`config.mk`:
```
export PLATFORM = asap7
export DESIGN_NAME = instruction_loader
export DESIGN_NICKNAME = d
export VERILOG_FILES = /design/src/rtl/instruction_loader_pkg.sv /design/src/rtl/instruction_loader.sv
export SDC_FILE = /design/constraint.sdc
export NUM_CORES = 1
export LEC_CHECK = 0
export BUFFER_PORTS_ARGS = -buffer_cell BUFx2_ASAP7_75t_R
export CAP_MARGIN = 30
export CORE_MARGIN = 1
export CORE_UTILIZATION = 59
export CORNER = TC
export DETAILED_ROUTE_END_ITERATION = 10
export GPL_ROUTABILITY_DRIVEN = 0
export GPL_TIMING_DRIVEN = 0
export PLACE_DENSITY = 0.9
export SYNTH_ARGS = -nofsm -noshare
export SYNTH_HDL_FRONTEND = slang
export SYNTH_SLANG_ARGS = --single-unit
export TNS_END_PERCENT = 5
```
`constraint.sdc`:
```
# times in ps, capacitances in fF
create_clock -name clk -period 738 [get_ports clk]
set_clock_uncertainty 5 [all_clocks]
set_input_delay 73.8 -clock clk [delete_from_list [all_inputs] [get_ports clk]]
set_output_delay 73.8 -clock clk [all_outputs]
set_load 1 [all_outputs]
```
`src/rtl/instruction_loader_pkg.sv`:
```
// Shared definitions for the instruction loader: FSM states, widths and byte order.
package instruction_loader_pkg;

    localparam int ADDR_W = 8;
    localparam int WORD_W = 16;
    localparam int BYTE_W = 8;
    localparam int CNT_W  = 8;

    // Big-endian image: the high byte of a word lands on the even address.
    localparam bit HI_FIRST = 1'b1;

    typedef enum logic [2:0] {
        ST_IDLE,
        ST_ACCEPT,
        ST_WR_HI,
        ST_WR_LO,
        ST_DONE
    } state_t;

    // Byte of a word destined for the even (odd_addr=0) or odd (odd_addr=1) address.
    function automatic logic [BYTE_W-1:0] word_byte(input logic [WORD_W-1:0] word,
                                                    input logic              odd_addr);
        if (odd_addr == HI_FIRST) begin
            return word[BYTE_W-1:0];
        end
        return word[WORD_W-1 -: BYTE_W];
    endfunction

endpackage

```
`src/rtl/instruction_loader.sv`:
```
// Accepts 16-bit instruction words over a valid/ready handshake and writes each one
// into a byte-wide instruction memory as two consecutive byte writes.
module instruction_loader
    import instruction_loader_pkg::state_t,
           instruction_loader_pkg::ST_IDLE,
           instruction_loader_pkg::ST_ACCEPT,
           instruction_loader_pkg::ST_WR_HI,
           instruction_loader_pkg::ST_WR_LO,
           instruction_loader_pkg::ST_DONE,
           instruction_loader_pkg::BYTE_W,
           instruction_loader_pkg::CNT_W,
           instruction_loader_pkg::word_byte;
#(
    parameter int ADDR_W = instruction_loader_pkg::ADDR_W,
    parameter int WORD_W = instruction_loader_pkg::WORD_W
) (
    input  logic              clk,
    input  logic              reset,
    input  logic              start,
    input  logic [ADDR_W-1:0] base_addr,
    input  logic              in_valid,
    input  logic [WORD_W-1:0] in_data,
    input  logic              in_last,
    output logic              in_ready,
    output logic              mem_we,
    output logic [ADDR_W-1:0] mem_addr,
    output logic [BYTE_W-1:0] mem_wdata,
    output logic              busy,
    output logic              done,
    output logic              overflow,
    output logic [CNT_W-1:0]  word_count
);

    // Start address of the topmost byte pair; the pointer never moves past it.
    localparam logic [ADDR_W-1:0] LAST_PAIR = {{(ADDR_W-1){1'b1}}, 1'b0};

    state_t            r_state;
    state_t            w_state_next;
    logic [ADDR_W-1:0] r_ptr;
    logic [WORD_W-1:0] r_word;
    logic              r_last;
    logic              r_overflow;
    logic [CNT_W-1:0]  r_word_count;
    logic              r_mem_we;
    logic [ADDR_W-1:0] r_mem_addr;
    logic [BYTE_W-1:0] r_mem_wdata;
    logic              w_start_ok;
    logic              w_handshake;
    logic              w_at_end;

    assign w_at_end = (r_ptr == LAST_PAIR);

    always_comb begin
        // NOTE: every signal driven here gets a default first, so no path can infer a latch.
        w_state_next = r_state;
        w_start_ok   = 1'b0;
        w_handshake  = 1'b0;
        in_ready     = 1'b0;
        busy         = 1'b1;
        done         = 1'b0;
        case (r_state)
            ST_IDLE: begin
                busy = 1'b0;
                if (start) begin
                    w_start_ok   = 1'b1;
                    w_state_next = ST_ACCEPT;
                end
            end
            ST_ACCEPT: begin
                in_ready = 1'b1;
                if (in_valid) begin
                    w_handshake  = 1'b1;
                    w_state_next = ST_WR_HI;
                end
            end
            ST_WR_HI: w_state_next = ST_WR_LO;
            ST_WR_LO: w_state_next = (r_last || w_at_end) ? ST_DONE : ST_ACCEPT;
            ST_DONE: begin
                done         = 1'b1;
                w_state_next = ST_IDLE;
            end
            default: begin
                busy         = 1'b0;
                w_state_next = ST_IDLE;
            end
        endcase
    end

    // NOTE: sequential state uses non-blocking assignments so every register samples pre-edge values.
    always_ff @(posedge clk or negedge reset) begin
        if (!reset) begin
            r_state <= ST_IDLE;
        end else begin
            r_state <= w_state_next;
        end
    end

    // Write strobe/address/data are registered one state ahead so they line up with
    // WR_HI/WR_LO and simply hold between writes. The memory itself is external and
    // is deliberately left untouched by reset.
    always_ff @(posedge clk or negedge reset) begin
        if (!reset) begin
            r_ptr        <= '0;
            r_word       <= '0;
            r_last       <= 1'b0;
            r_overflow   <= 1'b0;
            r_word_count <= '0;
            r_mem_we     <= 1'b0;
            r_mem_addr   <= '0;
            r_mem_wdata  <= '0;
        end else begin
            r_mem_we <= 1'b0;
            if (w_start_ok) begin
                r_ptr        <= {base_addr[ADDR_W-1:1], 1'b0};
                r_word_count <= '0;
                r_overflow   <= 1'b0;
            end
            if (w_handshake) begin
                r_word      <= in_data;
                r_last      <= in_last;
                r_mem_we    <= 1'b1;
                r_mem_addr  <= r_ptr;
                r_mem_wdata <= word_byte(in_data, 1'b0);
            end
            if (r_state == ST_WR_HI) begin
                r_mem_we    <= 1'b1;
                r_mem_addr  <= {r_ptr[ADDR_W-1:1], 1'b1};
                r_mem_wdata <= word_byte(r_word, 1'b1);
            end
            if (r_state == ST_WR_LO) begin
                r_word_count <= r_word_count + CNT_W'(1);
                if (!w_at_end) begin
                    r_ptr <= r_ptr + ADDR_W'(2);
                end else if (!r_last) begin
                    r_overflow <= 1'b1;
                end
            end
        end
    end

    assign mem_we     = r_mem_we;
    assign mem_addr   = r_mem_addr;
    assign mem_wdata  = r_mem_wdata;
    assign overflow   = r_overflow;
    assign word_count = r_word_count;

endmodule

```
`asap7_excerpts/config.mk`:
```
# From asap7/config.mk (excerpt)
# A value set with ?= is a default, which the design's own settings replace.
export DONT_USE_CELLS          = *x1p*_ASAP7* *xp*_ASAP7*
export DONT_USE_CELLS          += SDF* ICG*
export PLACE_DENSITY ?= 0.60
export MIN_ROUTING_LAYER       ?= M2
export MIN_CLK_ROUTING_LAYER   ?= M4
export MAX_ROUTING_LAYER       ?= M7
```
`asap7_excerpts/tech.lef`:
```
# From asap7/lef/asap7_tech_1x_201209.lef (excerpt)
LAYER M1
  TYPE ROUTING ;
  DIRECTION VERTICAL ;
  PITCH 0.036 ;
  WIDTH 0.018 ;
END M1
LAYER M2
  TYPE ROUTING ;
  DIRECTION HORIZONTAL ;
  WIDTH 0.018 ;
  PITCH 0.045 0.036 ;
END M2
LAYER M3
  TYPE ROUTING ;
  DIRECTION VERTICAL ;
  PITCH 0.036 ;
  WIDTH 0.018 ;
END M3
LAYER M4
  TYPE ROUTING ;
  DIRECTION HORIZONTAL ;
  PITCH 0.048 ;
  WIDTH 0.024 ;
END M4
LAYER M5
  TYPE ROUTING ;
  DIRECTION VERTICAL ;
  PITCH 0.048 ;
  WIDTH 0.024 ;
END M5
LAYER M6
  TYPE ROUTING ;
  DIRECTION HORIZONTAL ;
  PITCH 0.064 ;
  WIDTH 0.032 ;
END M6
LAYER M7
  TYPE ROUTING ;
  DIRECTION VERTICAL ;
  PITCH 0.064 ;
  WIDTH 0.032 ;
  TYPE ROUTING ;
  DIRECTION VERTICAL ;
END M7
# From asap7/lef/asap7sc7p5t_28_R_1x_220121a.lef (excerpt)
SITE asap7sc7p5t
  CLASS CORE ;
  SIZE 0.054 BY 0.270 ;
END asap7sc7p5t
```
`asap7_excerpts/setRC.tcl`:
```
# From asap7/setRC.tcl (excerpt)
# Resistance in kohm and capacitance in fF, per um of wire. Final timing uses extracted values instead.
set_layer_rc -layer M2 -resistance 4.62311E-02 -capacitance 1.84542E-01
set_layer_rc -layer M3 -resistance 3.63251E-02 -capacitance 1.53955E-01
set_layer_rc -layer M4 -resistance 2.03083E-02 -capacitance 1.89434E-01
set_layer_rc -layer M5 -resistance 1.93005E-02 -capacitance 1.71593E-01
set_layer_rc -layer M6 -resistance 1.18619E-02 -capacitance 1.76146E-01
set_layer_rc -layer M7 -resistance 1.25311E-02 -capacitance 1.47030E-01
set_wire_rc -signal -resistance 3.23151E-02 -capacitance 1.73323E-01
set_wire_rc -clock -resistance 5.13971E-02 -capacitance 1.44549E-01
```
`asap7_excerpts/cells.lib`:
```
/* Parts of the Liberty data used for synthesis and timing (excerpt, values as in the source). It
   holds, for a selection of cell families, the type with the most total area after synthesis of run
   1. It also covers part of the worst setup path after synthesis of run 1. Some of that path's arcs
   have their delay table, with only the index points near the path's slews and loads. Where several
   tables fit an arc's edges, the slowest sets its delay; tables that set no delay on this path are
   left out. All files have the units and conditions of the first. Other cells, attributes and
   tables are omitted. */
/* asap7/lib/NLDM/asap7sc7p5t_AO_RVT_TT_nldm_211120.lib.gz */
library (asap7sc7p5t_AO_RVT_TT_nldm_211120) {
  delay_model : table_lookup;
  capacitive_load_unit (1,ff);
  leakage_power_unit : "1pW";
  time_unit : "1ps";
  voltage_unit : "1V";
  nom_temperature : 25;
  nom_voltage : 0.7;
  operating_conditions (PVT_0P7V_25C) {
    process : 1;
    temperature : 25;
    voltage : 0.7;
  }
  lu_table_template (delay_template_7x7_x1) {
    variable_1 : input_net_transition;
    variable_2 : total_output_net_capacitance;
  }
  cell (AO21x1_ASAP7_75t_R) {
    area : 0.08748;
    leakage_power () {
      value : 121.333;
    }
    pin (Y) {
      direction : output;
      function : "(A1 * A2) + (B)";
    }
    pin (A1) {
      direction : input;
      capacitance : 0.556025;
    }
    pin (A2) {
      direction : input;
      capacitance : 0.57002;
    }
    pin (B) {
      direction : input;
      capacitance : 0.570737;
    }
  }
  cell (AOI21x1_ASAP7_75t_R) {
    area : 0.11664;
    pin (Y) {
      direction : output;
      function : "(!A1 * !B) + (!A2 * !B)";
      timing () {
        related_pin : "B";
        timing_sense : negative_unate;
        timing_type : combinational;
        when : "(A1 * !A2)";
        cell_rise (delay_template_7x7_x1) {
          index_1 ("10, 20");
          index_2 ("0.36, 0.72");
          values ( \
            "10.3047, 11.7541", \
            "13.0771, 14.8806" \
          );
        }
      }
    }
    pin (A1) {
      direction : input;
      capacitance : 1.11252;
    }
    pin (A2) {
      direction : input;
      capacitance : 0.963289;
    }
    pin (B) {
      direction : input;
      capacitance : 1.13437;
    }
  }
}
/* asap7/lib/NLDM/asap7sc7p5t_INVBUF_RVT_TT_nldm_220122.lib.gz */
library (asap7sc7p5t_INVBUF_RVT_TT_nldm_211120) {
  lu_table_template (delay_template_7x7_x1) {
    variable_1 : input_net_transition;
    variable_2 : total_output_net_capacitance;
  }
  cell (BUFx2_ASAP7_75t_R) {
    area : 0.0729;
    pin (Y) {
      direction : output;
      function : "A";
      timing () {
        related_pin : "A";
        timing_sense : positive_unate;
        timing_type : combinational;
        cell_rise (delay_template_7x7_x1) {
          index_1 ("10, 20, 40");
          index_2 ("5.76, 11.52, 23.04");
          values ( \
            "28.3809, 39.8884, 62.7182", \
            "31.5351, 43.0399, 65.9169", \
            "37.1229, 48.6769, 71.4952" \
          );
        }
      }
    }
    pin (A) {
      direction : input;
      capacitance : 0.534279;
    }
  }
  cell (INVx1_ASAP7_75t_R) {
    area : 0.04374;
    leakage_power () {
      value : 51.1588;
    }
    pin (Y) {
      direction : output;
      function : "!A";
      timing () {
        related_pin : "A";
        timing_sense : negative_unate;
        timing_type : combinational;
        cell_rise (delay_template_7x7_x1) {
          index_1 ("20, 40, 80");
          index_2 ("1.44, 2.88, 5.76");
          values ( \
            "15.2686, 21.1646, 32.4575", \
            "20.6986, 28.2361, 39.9619", \
            "28.1233, 38.7407, 54.3196" \
          );
        }
      }
    }
    pin (A) {
      direction : input;
      capacitance : 0.619928;
    }
  }
}
/* asap7/lib/NLDM/asap7sc7p5t_OA_RVT_TT_nldm_211120.lib.gz */
library (asap7sc7p5t_OA_RVT_TT_nldm_211120) {
  lu_table_template (delay_template_7x7_x1) {
    variable_1 : input_net_transition;
    variable_2 : total_output_net_capacitance;
  }
  cell (OA211x2_ASAP7_75t_R) {
    area : 0.11664;
    pin (Y) {
      direction : output;
      function : "(A1 * B * C) + (A2 * B * C)";
      timing () {
        related_pin : "B";
        timing_sense : positive_unate;
        timing_type : combinational;
        when : "(A1 * A2 * C)";
        cell_fall (delay_template_7x7_x1) {
          index_1 ("5, 10, 20");
          index_2 ("1.44, 2.88");
          values ( \
            "35.09, 39.0991", \
            "36.8354, 40.8781", \
            "40.1358, 44.159" \
          );
        }
      }
    }
    pin (A1) {
      direction : input;
      capacitance : 0.488092;
    }
    pin (A2) {
      direction : input;
      capacitance : 0.516908;
    }
    pin (B) {
      direction : input;
      capacitance : 0.393812;
    }
    pin (C) {
      direction : input;
      capacitance : 0.404454;
    }
  }
}
/* asap7/lib/NLDM/asap7sc7p5t_SEQ_RVT_TT_nldm_220123.lib */
library (asap7sc7p5t_SEQ_RVT_TT_nldm_220123) {
  lu_table_template (delay_template_7x7) {
    variable_1 : input_net_transition;
    variable_2 : total_output_net_capacitance;
  }
  cell (DFFASRHQNx1_ASAP7_75t_R) {
    area : 0.37908;
    leakage_power () {
      value : 288.555;
    }
    pin (QN) {
      direction : output;
      function : "IQN";
      timing () {
        related_pin : "CLK";
        timing_sense : non_unate;
        timing_type : rising_edge;
        cell_fall (delay_template_7x7) {
          index_1 ("5, 10");
          index_2 ("2.88, 5.76, 11.52");
          values ( \
            "67.2161, 80.6453, 102.26", \
            "68.9454, 82.3745, 103.994" \
          );
        }
      }
    }
    pin (CLK) {
      direction : input;
      capacitance : 0.462899;
    }
    pin (D) {
      direction : input;
      capacitance : 0.561679;
    }
    pin (RESETN) {
      direction : input;
      capacitance : 0.73979;
    }
    pin (SETN) {
      direction : input;
      capacitance : 1.07945;
    }
    ff (IQN,IQNN) {
      clear : "!SETN";
      clocked_on : "CLK";
      next_state : "!D";
      preset : "!RESETN";
    }
  }
}
/* asap7/lib/NLDM/asap7sc7p5t_SIMPLE_RVT_TT_nldm_211120.lib.gz */
library (asap7sc7p5t_SIMPLE_RVT_TT_nldm_211120) {
  lu_table_template (delay_template_7x7_x1) {
    variable_1 : input_net_transition;
    variable_2 : total_output_net_capacitance;
  }
  cell (AND4x1_ASAP7_75t_R) {
    area : 0.10206;
    pin (Y) {
      direction : output;
      function : "(A * B * C * D)";
      timing () {
        related_pin : "A";
        timing_sense : positive_unate;
        timing_type : combinational;
        cell_rise (delay_template_7x7_x1) {
          index_1 ("40, 80");
          index_2 ("0.72, 1.44, 2.88");
          values ( \
            "35.3455, 39.5415, 46.5247", \
            "42.5399, 46.7576, 53.8977" \
          );
        }
      }
    }
    pin (A) {
      direction : input;
      capacitance : 0.59462;
    }
    pin (B) {
      direction : input;
      capacitance : 0.552521;
    }
    pin (C) {
      direction : input;
      capacitance : 0.549304;
    }
    pin (D) {
      direction : input;
      capacitance : 0.567779;
    }
  }
  cell (NAND2x1_ASAP7_75t_R) {
    area : 0.08748;
    leakage_power () {
      value : 91.2355;
    }
    pin (Y) {
      direction : output;
      function : "(!A) + (!B)";
      timing () {
        related_pin : "B";
        timing_sense : negative_unate;
        timing_type : combinational;
        cell_fall (delay_template_7x7_x1) {
          index_1 ("20, 40");
          index_2 ("0.72, 1.44");
          values ( \
            "10.2158, 13.1088", \
            "12.9037, 16.8992" \
          );
        }
      }
    }
    pin (A) {
      direction : input;
      capacitance : 0.990183;
    }
    pin (B) {
      direction : input;
      capacitance : 0.990331;
    }
  }
  cell (NOR2x1_ASAP7_75t_R) {
    area : 0.08748;
    leakage_power () {
      value : 82.0628;
    }
    pin (Y) {
      direction : output;
      function : "(!A * !B)";
    }
    pin (A) {
      direction : input;
      capacitance : 1.00136;
    }
    pin (B) {
      direction : input;
      capacitance : 1.01718;
    }
  }
}
```
# The excerpt's cells in the synthesized netlist of run 1
# synth_cell_usage
lib_cell,n,total_area_um2
DFFASRHQNx1,46,17.438
AO21x1,26,2.274
INVx1,43,1.881
NAND2x1,15,1.312
NOR2x1,15,1.312
AOI21x1,10,1.166
OA211x2,10,1.166
BUFx2,8,0.583
AND4x1,2,0.204
other types (16),63,6.328
total,238,33.665

# Cell delays on the worst setup path before layout of run 1
# No wires, ideal clock.
# synth_path_start
path_kind,reg-to-reg
launch_clk_at_ps,0.0
# synth_path_arcs
lib_cell,pins,edges,input_transition_ps,fanout,load_cap_fF,cell_delay_ps,t_out_ps
DFFASRHQNx1,CLK to QN,rise to fall,0.0,6,3.45,68.2,68.2
INVx1,A to Y,fall to rise,41.8,5,3.61,31.7,99.9
AND4x1,A to Y,rise to rise,40.0,1,0.63,34.8,134.7
BUFx3,A to Y,rise to rise,14.6,7,5.13,24.3,159.0
BUFx2,A to Y,rise to rise,19.3,10,8.00,35.8,194.8
NAND2x1,B to Y,rise to fall,38.6,1,0.39,10.9,205.7
OA211x2,B to Y,fall to fall,12.4,1,1.13,36.8,242.5
AOI21x1,B to Y,fall to rise,14.5,1,0.56,12.5,254.9
# synth_capture
t_arrival_ps,254.9
t_required_ps,707.6
setup_slack_ps,452.7

==> results of run 1 <==
==> cell usage after synthesis, drive strengths merged <==
cell	instances	area, um^2
XNOR2	1	0.160
NAND2	15	1.31
AND4	2	0.204
AND3	6	0.525
DFFASRHQN	46	17.4
AND2	10	0.933
INV	43	1.88
AOI21	10	1.17
TIEHI	1	0.0437
OR5	2	0.233
AO32	7	0.816
OR2	4	0.350
OR3	10	0.875
OAI21	4	0.467
OR4	4	0.423
AO21	26	2.27
AO22	1	0.131
OA21	11	1.12
BUF	9	0.671
AO221	1	0.160
OA211	10	1.17
NOR2	15	1.31
==> per-stage QoR <==
| stage | std cells | power (uW) | cell area, um^2 | setup WS (ps) |
|---|---|---|---|---|
| floorplan | 283 | 275 | 35.6 | 453 |
| global placement | 393 | 313 | 41.3 | 439 |
| detailed placement | 393 | 317 | 41.3 | 433 |
| CTS | 401 | 348 | 41.9 | 420 |
| global route | 401 | 361 | 41.9 | 411 |
| finish | 401 | 347 | 41.9 | 420 |
==> registers in the layout, summed over array words and instances (netlist names) <==
| signal | count |
|---|---|
| mem_addr | 8 |
| mem_wdata | 8 |
| r_ptr | 8 |
| r_word | 8 |
| word_count | 8 |
| r_state | 3 |
| mem_we | 1 |
| overflow | 1 |
| r_last | 1 |
==> critical path, delay by kind of cell (launching register included) <==
| kind | cells | cell delay, ps |
|---|---|---|
| xor gates and xnor gates | 1 | 43 |
| buffers and inverters | 2 | 56 |
| DFF | 1 | 85 |
==> per-layer routing <==
| metal | track usage [%] | share of wire (%) |
|---|---|---|
| M2 | 19.2 | 31 |
| M3 | 19.2 | 51 |
| M7 | 0 | 0 |
| M5 | 3.65 | 5.0 |
| M4 | 3.22 | 13 |
| M6 | 0 | 0 |
==> cell usage in the layout (no fill, tap or decap) <==
master / synthesis / final
NOR2x1: 15 / 15
XNOR2x2: 1 / 1
AND3x1: 6 / 6
AO32x1: 7 / 7
OR2x2: 4 / 4
OR4x2: 1 / 1
OR3x1: 10 / 10
BUFx3: 1 / 1
INVx1: 43 / 43
OA211x2: 10 / 10
AND2x4: 1 / 1
BUFx2: 8 / 71
AO221x2: 1 / 1
AO21x1: 26 / 26
AOI21x1: 10 / 10
OAI21x1: 4 / 4
OR5x1: 2 / 2
NAND2x1: 15 / 15
INVx3: 0 / 1
OR4x1: 3 / 3
OA21x2: 11 / 11
AND4x1: 2 / 2
TIEHIx1: 1 / 46
AO22x1: 1 / 1
DFFASRHQNx1: 46 / 46
AND2x2: 9 / 9
==> final cells by class <==
type	count	area [um^2]	area share, %
sequential	46	17.4	41.6
clock inverter	1	0.0729	0.174
tap	54	1.57	3.76
clock buffer	7	0.510	1.22
timing repair buffer	56	4.08	9.75
tie	46	2.01	4.81
buffer	9	0.671	1.60
inverter	43	1.88	4.49
multi-input combinational	139	13.6	32.6
==> worst max path at each step <==
stage | slack [ps] | from | depth (start not counted) | to
3_3_place_gp | 439 | r_state[0] | 7 | mem_wdata[1]
3_5_place_dp | 433 | r_state[0] | 7 | mem_wdata[5]
4_1_cts | 420 | r_state[2] | 3 | busy
5_1_grt | 411 | r_state[2] | 3 | busy
2_1_floorplan | 453 | r_state[0] | 7 | mem_wdata[1]
6_report | 420 | r_state[2] | 3 | busy
==> power groups by stage <==
stage	Sequential, uW	Combinational, uW	Clock [uW]
2_1_floorplan	138	137	0
3_3_place_gp	141	172	0
3_5_place_dp	142	175	0
4_1_cts	139	176	33.3
5_1_grt	141	185	34.7
6_report	139	175	33.1
==> cell families (layout without fill, tap and decap cells) <==
| kind of cell | after synthesis | after routing | share of synthesized area, % |
|---|---|---|---|
| flops | 46 | 46 | 51.8 |
| buf+inv | 52 | 116 | 7.58 |
| other cells | 1 | 46 | 0.130 |
| xor+xnor | 1 | 1 | 0.476 |
| simple gates | 68 | 68 | 18.3 |
| compound gates | 70 | 70 | 21.7 |
==> impl_metrics.py, run 1 <==
metrics = {
    "timing": {
        "post-route-period-util_pct": 43.0,
        "max_freq_ghz": 3.15,
        "min_period_ps": 318,
        "hold_ws_ps": 25.7,
        "hold_violations": 0,
        "fin_setup_tns_ps": 0,
        "worst_pin_slew_ps": 202,
        "slew_viol_final": 0,
        "slew_headroom_pct": 36.9,
        "rsz0062_at_grt": "false",
        "setup_viol": 0,
    },
    "hold_path": {
        "hold_path_class": "in2reg",
        "min_to": "r_word[2]",
        "whs_path_depth": 2,
        "min_from": "in_data[2]",
    },
    "clocking": {
        "cts_resized": 0,
        "clkSinkCount": 46,
        "hold_buffers": 0,
        "cts_tree": "built",
        "cts_root_buf": "BUFx2",
        "cts_buffers": 5,
        "clk_latency_ps": 56,
        "clockBufferDepth": 2,
        "post-cts-setup-buffers": 0,
        "clk_pin_slew_ps": 40,
        "cts-htree-levels": 2,
    },
    "drt": {
        "drcViolationCount": 0,
        "wl_m3_um": 324,
        "ant_nets": 0,
        "dr.pass1.iters": 3,
        "wl_per_cell_um": 1.60,
        "wl_m2_um": 199,
        "via_per_inst": 6.29,
        "route.m4.wl_um": 85,
        "vias": 2522,
        "routed_wl_um": 641,
        "drtIter0Drc": 56,
    },
    "pwr": {
        "clkPwrFrac_pct": 9.5,
        "pwr-share-seq_pct": 40.1,
        "intPower_uw": 214,
        "switchingPower_uw": 133,
        "combPwrFrac_pct": 50.4,
        "ir_drop_mv": 1.87,
        "p_per_area_mw_per_mm2": 8300,
        "leakage_uw": 0.0267,
        "swShare_pct": 38.4,
    },
    "worst_setup_path": {
        "worstPathMaxFanout": 7,
        "cp_data_required_time_ps": 659,
        "cpMaxStageDelayCell": "DFFASRHQNx1",
        "reg2reg_from": "r_state[0]",
        "rrSetupSlack_ps": 428,
        "crit_chain": "INVx1, XNOR2x2, BUFx2",
        "crit_type": "reg2out",
        "r2r_end": "mem_wdata[5]",
        "critPathCaptureType": "output port",
        "startpoint_type": "flip-flop",
        "max_stage_delay_ps": 85,
        "crit_arrival_ps": 239,
        "r2r_cells": 7,
    },
    "global_routing": {
        "grt_max_degree": 47,
        "grtUsageTotal_pct": 9.25,
        "grt_pass1_wl_mm": 1.07,
        "globalRouteOverflowTotal": 0,
        "grt_pass1_vias": 2455,
    },
    "floorplanning": {
        "floorplan.initialDensity_pct": 61.5,
        "rows": 27,
        "boundaryPins": 58,
        "coreArea_um2": 54.7,
        "fp.dieW_um": 9.55,
        "dieArea_um2": 91.3,
        "die_y_um": 9.55,
    },
    "finish": {
        "syn_to_final_growth_pct": 24.4,
        "diodes": 0,
        "fill_cells": 294,
        "postLayoutCoreUtil_pct": 76.5,
        "drive_gt1_share_pct": 32.0,
        "final_nets": 375,
    },
    "logic_synthesis": {
        "synthCells": 238,
        "netlist-cell-type-count": 25,
        "yosysSeqAreaShare_pct": 51.8,
        "netlist_area_um2": 33.7,
        "synth_warnings": 1,
        "syn_area_per_cell_um2": 0.141,
        "synth_seq_cells": 46,
    },
    "placed_design": {
        "numPortBuffers": 56,
        "place_hpwl_um": 487,
    },
    "run": {
        "maxCapViolCount": 0,
    },
    "status": {
        "status": "finished clean",
    },
}
Power figures use the tool's default switching activity.
==> inputs of run 2 (changes only) <==
--- a/config.mk
+++ b/config.mk
@@ -5,15 +5,16 @@
 export SDC_FILE = /design/constraint.sdc
 export NUM_CORES = 1
 export LEC_CHECK = 0
+export ABC_AREA = 1
 export BUFFER_PORTS_ARGS = -buffer_cell BUFx2_ASAP7_75t_R
 export CAP_MARGIN = 30
 export CORE_MARGIN = 1
-export CORE_UTILIZATION = 59
+export CORE_UTILIZATION = 56
 export CORNER = TC
 export DETAILED_ROUTE_END_ITERATION = 10
 export GPL_ROUTABILITY_DRIVEN = 0
 export GPL_TIMING_DRIVEN = 0
-export PLACE_DENSITY = 0.9
+export PLACE_DENSITY = 0.86
 export SYNTH_ARGS = -nofsm -noshare
 export SYNTH_HDL_FRONTEND = slang
 export SYNTH_SLANG_ARGS = --single-unit
==> constraint.sdc (replaced) <==
# times in ps, capacitances in fF
create_clock -name clk -period 293 [get_ports clk]
set_clock_uncertainty 5 [all_clocks]
set_input_delay 29.3 -clock clk [delete_from_list [all_inputs] [get_ports clk]]
set_output_delay 29.3 -clock clk [all_outputs]
set_load 1 [all_outputs]
==> impl_metrics.py, run 2 <==
metrics = {
    "status": {
        "status": "complete, but fails checks",
        "violations": "hold timing",
    },
    "finish": {
        "final_cell_mix": "BUFx2, DFFASRHQNx1, TIEHIx1",
        "diodes": 0,
        "postLayoutCoreUtil_pct": 74.7,
        "final_cells": 476,
        "fill_cells": 340,
        "final_nets": 444,
        "final_common_cell": "BUFx2",
        "drive_gt1_share_pct": 38.7,
        "syn_to_final_growth_pct": 31.1,
        "final_area_um2": 49.3,
    },
    "placed_design": {
        "place_inst": 428,
        "numPortBuffers": 56,
        "place_hpwl_um": 499,
        "placed_cell_area_um2": 45.4,
        "pre_cts_slack_ps": 12.4,
    },
    "logic_synthesis": {
        "yosysSeqAreaShare_pct": 46.3,
        "synth_ff_type": "DFFASRHQNx1",
        "netlist_area_um2": 37.6,
        "yosys.area_share.simple_pct": 24.4,
        "synth_top_cell_by_area": "DFFASRHQNx1",
        "netlist-cell-type-count": 28,
        "synth-xor-area-share_pct": 2.98,
        "synth_top_area_share_pct": 46.3,
        "synth_comb_area_leader": "simple AND/OR/NAND/NOR gates",
        "synthCells": 267,
        "synth_warnings": 1,
        "syn_area_per_cell_um2": 0.141,
        "synth_seq_cells": 46,
        "synth-compound-area-share_pct": 17.9,
        "yosys.cell_count.top_type": "DFFASRHQNx1",
        "synthTopCellsByArea": "DFFASRHQNx1, NAND2x1, OA21x2",
        "yosys-top-cells-count": "DFFASRHQNx1, NAND2x1, INVx1",
        "yosys.area_share.adder_pct": 0,
        "async_flop_share_pct": 100,
    },
    "pwr": {
        "leakage_uw": 0.0346,
        "ir_drop_mv": 6.35,
        "p_per_area_mw_per_mm2": 19900,
    },
    "timing": {
        "slew_headroom_pct": 34.2,
        "rsz0062_at_grt": "false",
        "min_period_ps": 283,
        "hold_violations": 5,
        "fin_ws_ps": 9.76,
        "fin_setup_tns_ps": 0,
        "worst_pin_slew_ps": 211,
        "max_freq_ghz": 3.53,
        "setup_viol": 0,
        "slew_viol_final": 0,
        "hold_ws_ps": -6.11,
        "post-route-period-util_pct": 96.7,
    },
    "drt": {
        "vias": 2701,
        "drtIter0Drc": 33,
        "dr.pass1.iters": 2,
        "via_per_inst": 5.67,
        "wl_per_cell_um": 1.44,
        "drcViolationCount": 0,
        "routed_wl_um": 684,
        "ant_nets": 0,
    },
    "clocking": {
        "cts_buffers": 5,
        "clk_pin_slew_ps": 42,
        "cts_tree": "built",
        "clkSinkCount": 46,
        "clk_latency_ps": 56,
        "cts-htree-levels": 2,
        "cts_root_buf": "BUFx2",
        "clockBufferDepth": 2,
    },
    "worst_setup_path": {
        "critPathCaptureType": "output port",
        "crit_type": "reg2out",
        "startpoint_type": "flip-flop",
        "crit_arrival_ps": 249,
        "cp_data_required_time_ps": 259,
        "worstPathMaxFanout": 10,
    },
    "global_routing": {
        "grt_max_degree": 47,
        "grt_pass1_vias": 2601,
        "busiest_layer": "M2",
        "grt_pass1_wl_mm": 1.11,
        "grtUsageTotal_pct": 8.40,
        "use_m4_pct": 2.62,
        "grt_use_m3_pct": 16.8,
        "globalRouteOverflowTotal": 0,
        "grt_use_m2_pct": 18.3,
    },
    "floorplanning": {
        "rows": 30,
        "floorplan.initialDensity_pct": 57.0,
        "fp.dieW_um": 10.2,
        "coreArea_um2": 66.0,
        "dieArea_um2": 104,
        "die_y_um": 10.2,
        "boundaryPins": 58,
    },
    "hold_path": {
        "hold_path_class": "in2async",
    },
    "run": {
        "maxCapViolCount": 0,
    },
}
==> run 2: cell count changes after synthesis, sizes merged, moves of 4 or more <==
| cell | delta |
|---|---|
| NAND2 | +31 |
| AO21 | -15 |
| OAI21 | +13 |
| NOR2 | +12 |
| OA21 | +11 |
| OA211 | -10 |
| AO32 | -7 |
| XOR2 | +6 |
| AND2 | -5 |
| OR2 | -4 |
| OR4 | -4 |
==> run 2: final timing paths <==
| check | to | startpoint | slack, ps | cells past startpoint |
|---|---|---|---|---|
| worst max-delay path | busy | r_state[1] | 10 | 4 |
| worst min-delay path | word_count[6] | reset | -6 | 1 |
| worst max register to register | mem_addr[0] | r_state[0] | 12 | 8 |
| worst min register to register | mem_wdata[3] | mem_wdata[3] | 49 | 1 |
| max in group asynchronous | r_ptr[2] | reset | 237 | 1 |
| min in group clk | mem_wdata[1] | in_data[9] | 1 | 4 |
==> run 2: report_power, final <==
group	switching [uW]	internal, uW	total [uW]
sequential	72.3	279	351
clock	57.9	46.4	104
combinational	273	256	528
==> run 2: logic make-up (layout without fill, tap and decap cells) <==
logic type,after synthesis,in the layout
simple gates,97,97
compound gates,62,62
buf+inv,54,158
flops,46,46
xor+xnor,7,7
other cells,1,46
==> run 2: per-layer routing <==
layer / wire [um] / vias up / share of wire [%]
M1: - / 1081 / -
M2: 248 / 1428 / 36
M3: 338 / 155 / 49
M4: 59 / 37 / 8.6
M5: 38 / 0 / 5.6
M6: 0 / 0 / 0
M7: 0 / - / 0
==> run 2: area by class of cell <==
cell class                 count  area [um^2]  area share (%)
timing repair buffer          96         7.12            14.4
tie                           46         2.01            4.08
clock buffer                   8        0.816            1.65
buffer                        12         1.28            2.60
multi-input combinational    166         17.1            34.6
sequential                    46         17.4            35.3
inverter                      42         1.87            3.78
tap                           60         1.75            3.55
==> run 2: critical path, stage by stage (launching register included) <==
cell and delay (ps):
DFFASRHQNx1 79, BUFx3 36, NAND2x1 21, XNOR2x2 39, BUFx2 19
==> run 2: through the flow <==
stage,power (uW),hold WS (ps)
after global placement,857,48.3
final,984,-6.11
after floorplan,765,3.14
after global routing,1020,-2.36
after detailed placement,866,48.7
after CTS,972,0.134
==> run 2: timing repair <==
action                                 in CTS  in global routing
gates resized for setup                     0                  2
hold buffers                               31                  5
endpoints found under the hold margin      20                  5
setup endpoints to repair                   0                  6
setup buffers                               0                  4
==> inputs of run 3 (changes only) <==
--- a/config.mk
+++ b/config.mk
@@ -6,7 +6,7 @@
 export NUM_CORES = 1
 export LEC_CHECK = 0
 export ABC_AREA = 1
-export BUFFER_PORTS_ARGS = -buffer_cell BUFx2_ASAP7_75t_R
+export BUFFER_PORTS_ARGS = -buffer_cell BUFx4_ASAP7_75t_R
 export CAP_MARGIN = 30
 export CORE_MARGIN = 1
 export CORE_UTILIZATION = 56
@@ -15,6 +15,7 @@
 export GPL_ROUTABILITY_DRIVEN = 0
 export GPL_TIMING_DRIVEN = 0
 export PLACE_DENSITY = 0.86
+export REMOVE_ABC_BUFFERS = 1
 export SYNTH_ARGS = -nofsm -noshare
 export SYNTH_HDL_FRONTEND = slang
 export SYNTH_SLANG_ARGS = --single-unit
==> impl_metrics.py, run 3 (synthesis gave the netlist of run 2 again) <==
metrics = {
    "timing": {
        "min_period_ps": 288,
        "slew_viol_final": 0,
        "rsz0062_at_grt": "true",
        "worst_pin_slew_ps": 111,
        "post-route-period-util_pct": 98.4,
        "fin_ws_ps": 4.74,
        "setup_viol": 0,
        "hold_violations": 0,
        "max_freq_ghz": 3.47,
        "slew_headroom_pct": 65.2,
    },
    "placed_design": {
        "place_inst": 416,
        "pre_cts_slack_ps": -94.3,
        "numPortBuffers": 56,
        "place_hpwl_um": 473,
    },
    "pwr": {
        "intPower_uw": 594,
        "p_per_area_mw_per_mm2": 20300,
        "pwr-share-seq_pct": 35.1,
        "leakage_uw": 0.0358,
        "finalPower_uw": 1000,
        "switchingPower_uw": 409,
        "ir_drop_mv": 5.34,
        "swShare_pct": 40.8,
        "clkPwrFrac_pct": 8.3,
        "combPwrFrac_pct": 56.6,
    },
    "clocking": {
        "clk_latency_ps": 55,
        "cts_tree": "built",
        "clockBufferDepth": 2,
        "clkSinkCount": 46,
        "cts_root_buf": "BUFx2",
        "clk_pin_slew_ps": 38,
        "cts-htree-levels": 2,
        "cts_buffers": 5,
    },
    "global_routing": {
        "globalRouteOverflowTotal": 0,
        "grt_use_m2_pct": 18.5,
        "grtUsageTotal_pct": 8.83,
        "grt_use_m3_pct": 18.8,
        "grt_pass1_vias": 2632,
        "grt_pass1_wl_mm": 1.17,
        "grt_max_degree": 45,
        "busiest_layer": "M3",
        "use_m4_pct": 2.82,
    },
    "drt": {
        "via_per_inst": 5.93,
        "wl_per_cell_um": 1.53,
        "vias": 2698,
        "ant_nets": 0,
        "routed_wl_um": 696,
        "drtIter0Drc": 34,
        "drcViolationCount": 0,
        "dr.pass1.iters": 4,
    },
    "floorplanning": {
        "rows": 30,
        "die_y_um": 10.2,
        "boundaryPins": 58,
        "floorplan.initialDensity_pct": 57.0,
        "coreArea_um2": 66.0,
        "fp.dieW_um": 10.2,
        "dieArea_um2": 104,
    },
    "worst_setup_path": {
        "crit_arrival_ps": 254,
        "cp_data_required_time_ps": 259,
        "rrSetupSlack_ps": 7,
        "worstPathMaxFanout": 5,
        "startpoint_type": "flip-flop",
        "critPathCaptureType": "output port",
        "crit_type": "reg2out",
    },
    "finish": {
        "fill_cells": 340,
        "final_cells": 455,
        "syn_to_final_growth_pct": 31.2,
        "final_common_cell": "BUFx4",
        "final_nets": 425,
        "drive_gt1_share_pct": 36.5,
        "final_cell_mix": "BUFx4, DFFASRHQNx1, TIEHIx1",
        "diodes": 0,
    },
    "status": {
        "status": "finished clean",
    },
    "run": {
        "maxCapViolCount": 0,
    },
    "hold_path": {
        "hold_path_class": "in2reg",
    },
}
-- run 3: power by group through the flow --
stage / logic, uW / clock network [uW] / registers (uW)
final: 568 / 83.2 / 352
after global routing: 598 / 87.6 / 358
after global placement: 492 / 0 / 361
after CTS: 553 / 83.6 / 352
after detailed placement: 500 / 0 / 363
after floorplan: 375 / 0 / 354
-- run 3: path summary, 6_finish.rpt --
| check | from | to | cells after the start |
|---|---|---|---|
| worst min register to register | mem_wdata[6] | mem_wdata[6] | 1 |
| worst max-delay path | r_state[1] | busy | 4 |
| worst min-delay path | base_addr[7] | r_ptr[7] | 4 |
| worst max register to register | r_state[2] | mem_addr[1] | 7 |
| min in group asynchronous | reset | mem_wdata[4] | 3 |
| max in group asynchronous | reset | mem_addr[5] | 4 |
-- run 3: area by class of cell --
cell class                      instances  area (um^2)  area share [%]
Multi-Input combinational cell        168         17.4            35.3
Tap cell                               60         1.75            3.54
Tie cell                               46         2.01            4.07
Sequential cell                        46         17.4            35.3
Clock buffer                            6        0.539            1.09
Timing Repair Buffer                   87         8.34            16.9
Inverter                               42         1.88            3.81
-- run 3: worst max-delay path, cell delays in order (launching register included) --
cell and delay, ps:
DFFASRHQNx1 82, BUFx3 34, NAND2x1 19, XNOR2x2 39, BUFx4 25
-- run 3: stage by stage --
step / hold WS [ps] / TNS (ps) / utilization [%] / area (um^2)
final: 5.33 / 0 / 74.8 / 49.4
after global routing: 2.79 / -21.9 / 74.8 / 49.4
after CTS: 4.00 / 0 / 74.2 / 49.0
after detailed placement: 50.8 / -1961 / 69.4 / 45.8
after global placement: 50.6 / -1826 / 69.4 / 45.8
after floorplan: 3.14 / -710 / - / 38.4
-- run 3: what timing repair did --
| action | CTS | global route |
|---|---|---|
| hold endpoints to repair | 61 | 0 |
| endpoints found under the setup margin | 36 | 31 |
| gates resized for setup | 4 | 2 |
| setup buffers | 9 | 4 |
| hold buffers | 18 | 0 |
| pin swaps | 3 | 5 |
| gates cloned | 2 | 0 |
-- run 3: metal layers --
| layer | share of wire (%) | routed length (um) |
|---|---|---|
| M6 | 0 | 0 |
| M5 | 3.9 | 27 |
| M7 | 0 | 0 |
| M3 | 52 | 362 |
| M4 | 10 | 70 |
| M2 | 34 | 235 |
